## src/rtl/mem_wb_pipe_reg.sv

```systemverilog
// MEM/WB pipeline register.
// Carries a valid bit, a control bus and NUM_CH packed data channels through
// STAGES register stages. The pipe holds on stall, inserts a bubble on flush,
// and counts the valid entries that retire from the last stage.
// ctrl bit0 is RegWrite, so the register-file write enable is valid & ctrl[0].
module mem_wb_pipe_reg #(
    parameter int DATA_W = 32,
    parameter int NUM_CH = 4,
    parameter int CTRL_W = 4,
    parameter int STAGES = 1,
    parameter int CNT_W  = 32
) (
    input  logic                     Clk,
    input  logic                     Rst_n,
    input  logic                     Stall,
    input  logic                     Flush,
    input  logic                     inValid,
    input  logic [CTRL_W-1:0]        inCtrl,
    input  logic [NUM_CH*DATA_W-1:0] inData,
    output logic                     outValid,
    output logic [CTRL_W-1:0]        outCtrl,
    output logic [NUM_CH*DATA_W-1:0] outData,
    output logic                     outWriteEn,
    output logic [CNT_W-1:0]         RetireCount
);

    localparam int BUS_W = NUM_CH * DATA_W;

    // Flush forces the pipe to move even when a stall is requested.
    logic adv;
    assign adv = ~Stall | Flush;

    genvar gi;
    generate
        for (gi = 0; gi < STAGES; gi++) begin : g_stage
            logic              valid_q, valid_d;
            logic [CTRL_W-1:0] ctrl_q,  ctrl_d;
            logic [BUS_W-1:0]  data_q,  data_d;

            if (gi == 0) begin : g_head
                // Stage 0 next state: bubble on flush, capture input on advance, else hold
                always_comb begin
                    valid_d = valid_q;
                    ctrl_d  = ctrl_q;
                    data_d  = data_q;
                    if (Flush) begin
                        valid_d = 1'b0;
                        ctrl_d  = '0;
                        data_d  = '0;
                    end else if (!Stall) begin
                        valid_d = inValid;
                        ctrl_d  = inCtrl;
                        data_d  = inData;
                    end
                end
            end else begin : g_body
                // Later stages take the previous stage's contents on advance, else hold
                always_comb begin
                    valid_d = valid_q;
                    ctrl_d  = ctrl_q;
                    data_d  = data_q;
                    if (adv) begin
                        valid_d = g_stage[gi-1].valid_q;
                        ctrl_d  = g_stage[gi-1].ctrl_q;
                        data_d  = g_stage[gi-1].data_q;
                    end
                end
            end

            // Stage register; reset empties the stage regardless of stall or flush
            always_ff @(posedge Clk or negedge Rst_n) begin
                if (!Rst_n) begin
                    valid_q <= 1'b0;
                    ctrl_q  <= '0;
                    data_q  <= '0;
                end else begin
                    valid_q <= valid_d;
                    ctrl_q  <= ctrl_d;
                    data_q  <= data_d;
                end
            end
        end
    endgenerate

    // Retire counter: an entry retires when the pipe advances past a valid last stage
    logic [CNT_W-1:0] retire_cnt_q, retire_cnt_d;

    // Counter next state; wraps silently at all-ones
    always_comb begin
        retire_cnt_d = retire_cnt_q;
        if (adv && g_stage[STAGES-1].valid_q) begin
            retire_cnt_d = retire_cnt_q + CNT_W'(1);
        end
    end

    // Counter register
    always_ff @(posedge Clk or negedge Rst_n) begin
        if (!Rst_n) begin
            retire_cnt_q <= '0;
        end else begin
            retire_cnt_q <= retire_cnt_d;
        end
    end

    assign outValid    = g_stage[STAGES-1].valid_q;
    assign outCtrl     = g_stage[STAGES-1].ctrl_q;
    assign outData     = g_stage[STAGES-1].data_q;
    assign outWriteEn  = g_stage[STAGES-1].valid_q & g_stage[STAGES-1].ctrl_q[0];
    assign RetireCount = retire_cnt_q;

endmodule

```

## config.mk

```make
export PLATFORM = asap7
export DESIGN_NAME = mem_wb_pipe_reg
export DESIGN_NICKNAME = d
export VERILOG_FILES = /design/src/rtl/mem_wb_pipe_reg.sv
export SDC_FILE = /design/constraint.sdc
export NUM_CORES = 1
export LEC_CHECK = 0
export ABC_AREA = 1
export ABC_CLOCK_PERIOD_IN_PS = 200
export BUFFER_PORTS_ARGS = -buffer_cell BUFx2_ASAP7_75t_R
export CAP_MARGIN = 20
export CORE_MARGIN = 1
export CORE_UTILIZATION = 35
export CORNER = BC
export CTS_CLUSTER_SIZE = 20
export DETAILED_ROUTE_END_ITERATION = 16
export GPL_TIMING_DRIVEN = 0
export MAX_ROUTING_LAYER = M5
export SLEW_MARGIN = 20
export SYNTH_ARGS = -nofsm -noshare
export SYNTH_HDL_FRONTEND = slang
export SYNTH_SLANG_ARGS = --single-unit
```

## constraint.sdc

```tcl
# times in ps, capacitances in fF
create_clock -name Clk -period 200 [get_ports Clk]
set_input_delay 10 -clock Clk [delete_from_list [all_inputs] [get_ports Clk]]
set_output_delay 10 -clock Clk [all_outputs]
set_load 1 [all_outputs]
```

==> flow_summary.json <==
{
  "run_status": "finished, final reports clean",
  "crit_arrival_ps": 242,
  "buffer_ports.inserted": 302,
  "finalHoldViolCount": 0,
  "whs_endpoint": "outData[113]",
  "r2r_start": "RetireCount[8]",
  "synth.distinct_cells": 21,
  "clock_tree.buffer_depth": 2,
  "fp.dieW_um": 19.4,
  "synth-async-reset-ratio_pct": 100,
  "synth_ff_type": "DFFASRHQNx1_ASAP7_75t_R",
  "endpoint_kind": "flip-flop",
  "place_congestion": 0.609,
  "fin_tns_setup_ps": 0,
  "num-nets-final": 1823,
  "syn_inst": 655,
  "grt_first_pass_wirelength_mm": 4.32,
  "placement.cell_area_um2": 140,
  "synth.ff_latch_count": 165,
  "most_numerous_cell_in_the_yosys_netlist": "INVx1_ASAP7_75t_R",
  "setup.worst_path.class": "reg2reg",
  "worst_ep_required_time_ps": 248,
  "clock_tree_from_tritoncts": "done",
  "cts_sinks": 165,
  "clk_root_buffer_cell": "BUFx4_ASAP7_75t_R",
  "number_of_optimization_iterations_in_the_first_detailed_route_pass": 4,
  "syn_area_per_cell_um2": 0.161,
  "cp-start-kind": "flip-flop",
  "ant_cells": 0,
  "via_count": 10500,
  "design_area_um2": 184,
  "synth_top_cells_by_count": "INVx1_ASAP7_75t_R, DFFASRHQNx1_ASAP7_75t_R, AO22x1_ASAP7_75t_R",
  "final_min_period_over_clock_period_pct": 97.1,
  "report.final.setup_viol": 0,
  "layout_min_cycle_time_ps": 194,
  "hold_class": "in2reg",
  "yosys.area.top_type": "DFFASRHQNx1_ASAP7_75t_R",
  "whs_ps": 5.64,
  "end_of_the_worst_register_to_register_path": "RetireCount[16]",
  "post_drt_wl_per_cell_um": 1.81,
  "numCtsBuffers": 17,
  "clock.fmax_mhz": 5150,
  "placement.setup.worst_slack_ps": -6.31,
  "max_ir_drop_vdd_mv": 7.63,
  "timing_worst_slew_pin_value_ps": 112,
  "hpwlAfterDp_mm": 2.00,
  "source_to_sink_clock_delay_at_the_later_pin_of_the_worst_skew_pair_ps": 63,
  "final.fill_count": 1405,
  "hold_start": "inData[113]",
  "cap_viol_max_count": 0,
  "max_slew_violation_count": 0,
  "core_area_um2": 300,
  "route.final.wire_length_mm": 3.31,
  "die_h_um": 19.4,
  "ys_seq_area_share_pct": 59.2,
  "cts-htree-levels": 4,
  "rsz0062_at_grt": "false",
  "worstPathMaxFanout": 5,
  "worstRegToRegCells": 6,
  "drt_drc_violations_left": 0,
  "min_delay_path_depth": 6,
  "max_slew_margin_pct": 64.9,
  "grt_start_max_net_pins": 53,
  "drive_gt1_share_pct": 55.8,
  "via_count_of_the_first_global_routing_pass": 8734,
  "first_iter_violations": 210,
  "area_growth_pct": 74.5,
  "area_share_of_the_largest_cell_type_after_synthesis_pct": 59.2,
  "yosysWarnings": 1,
  "vias_per_cell": 5.75,
  "initial_cell_density_of_the_core_pct": 35.3,
  "postLayoutSetupSlackWorst_ps": 5.81,
  "power.static_leakage_uw": 0.0849,
  "finClkSkew_ps": 3.99,
  "dieArea_um2": 375,
  "synth.cell_area_um2": 106,
  "cts.reportedPaths.clkPinSlew_ps": 16,
  "drt.antenna.violating_nets": 0,
  "power_per_cell_area_nw_per_um2": 15300,
  "grt_overflow": 0,
  "yosys-top-cells-area": "DFFASRHQNx1_ASAP7_75t_R, AO22x1_ASAP7_75t_R, INVx1_ASAP7_75t_R",
  "top_level_ports": 303,
  "fp-row-count": 64,
  "reg2reg_setup_slack_ps": 6,
  "grtUsageTotal_pct": 12.0
}
-- what timing repair did --
| action | CTS | global route |
|---|---|---|
| pin swaps | 0 | 0 |
| gates resized for setup | 2 | 0 |
| hold buffers | 259 | 278 |
| setup endpoints to repair | 8 | 2 |
| setup buffers | 3 | 3 |
| hold endpoints to repair | 255 | 134 |
-- worst max-delay path by stage --
stage / start / end / slack, ps
3_3_place_gp: Rst_n / outData[35] / -30
6_report: RetireCount[8] / RetireCount[16] / 6
2_1_floorplan: RetireCount[5] / RetireCount[16] / 10
3_5_place_dp: RetireCount[5] / RetireCount[16] / -6
5_1_grt: RetireCount[8] / RetireCount[16] / 0.6
4_1_cts: outValid / RetireCount[14] / 4
-- layout make-up --
class                           instances  area [µm²]  area share (%)
Buffer                                 28        2.04            1.11
Clock buffer                           23        4.17            2.26
Clock inverter                          9       0.816           0.443
Inverter                              178        7.81            4.24
Multi-Input combinational cell        283        33.3            18.1
Sequential cell                       165        62.5            33.9
Tap cell                              128        3.73            2.03
Tie cell                              165        7.22            3.92
Timing Repair Buffer                  848        62.7            34.0
-- cell usage in the layout, fill, tap and decap left out, types with 6 or more instances in the layout --
cell                     synthesis  routed
XOR2x2_ASAP7_75t_R              17      17
AND2x2_ASAP7_75t_R               8       8
NOR2x1_ASAP7_75t_R              57      57
NAND2x1_ASAP7_75t_R             30      28
TIEHIx1_ASAP7_75t_R              1     165
INVx1_ASAP7_75t_R              176     176
BUFx10_ASAP7_75t_R               0      16
AO22x1_ASAP7_75t_R             133     133
DFFASRHQNx1_ASAP7_75t_R        165     165
BUFx2_ASAP7_75t_R               28     869
BUFx3_ASAP7_75t_R                0       6
AOI21x1_ASAP7_75t_R             14      14
NOR2x2_ASAP7_75t_R               7       7
-- state kept, by name, summed over array words and instances, names as in the netlist --
register     flops
outData        128
RetireCount     32
outCtrl          4
outValid         1
-- metal layers --
metal	global-route usage [%]	wire (µm)	up-vias
M6	-	0	0
M1	-	-	3961
M2	18.6	1050	5490
M4	5.56	401	224
M7	-	0	-
M3	17.9	1630	834
M5	3.30	220	0
-- report_power, final --
part | internal (µW) | switching [µW]
clock network | 598 | 508
registers | 931 | 48.0
logic | 414 | 322
-- cells by family after synthesis --
kind of cell / synth area share [%]
AND/OR/NAND/NOR: 10.5
AO/OA/AOI/OAI: 18.4
other: 0.0414
flip-flops: 59.2
XOR/XNOR: 2.58
buffers and inverters: 9.33
-- per-stage QoR --
| stage | util, % | total power, µW | std cells |
|---|---|---|---|
| floorplan | - | 1250 | 819 |
| global placement | 46.3 | 1460 | 1249 |
| detailed placement | 46.6 | 1470 | 1252 |
| CTS | 54.7 | 2690 | 1546 |
| global route | 61.5 | 2910 | 1827 |
| finish | 61.5 | 2820 | 1827 |
-- worst max-delay path, stage by stage (launching register included) --
cell and delay, ps:
DFFASRHQNx1_ASAP7_75t_R 57, NOR2x1_ASAP7_75t_R 16, NAND2x1_ASAP7_75t_R 19, NOR2x1_ASAP7_75t_R 18, NAND2x2_ASAP7_75t_R 19, NOR2x2_ASAP7_75t_R 21, XOR2x2_ASAP7_75t_R 28
Power figures use the tool's default switching activity.
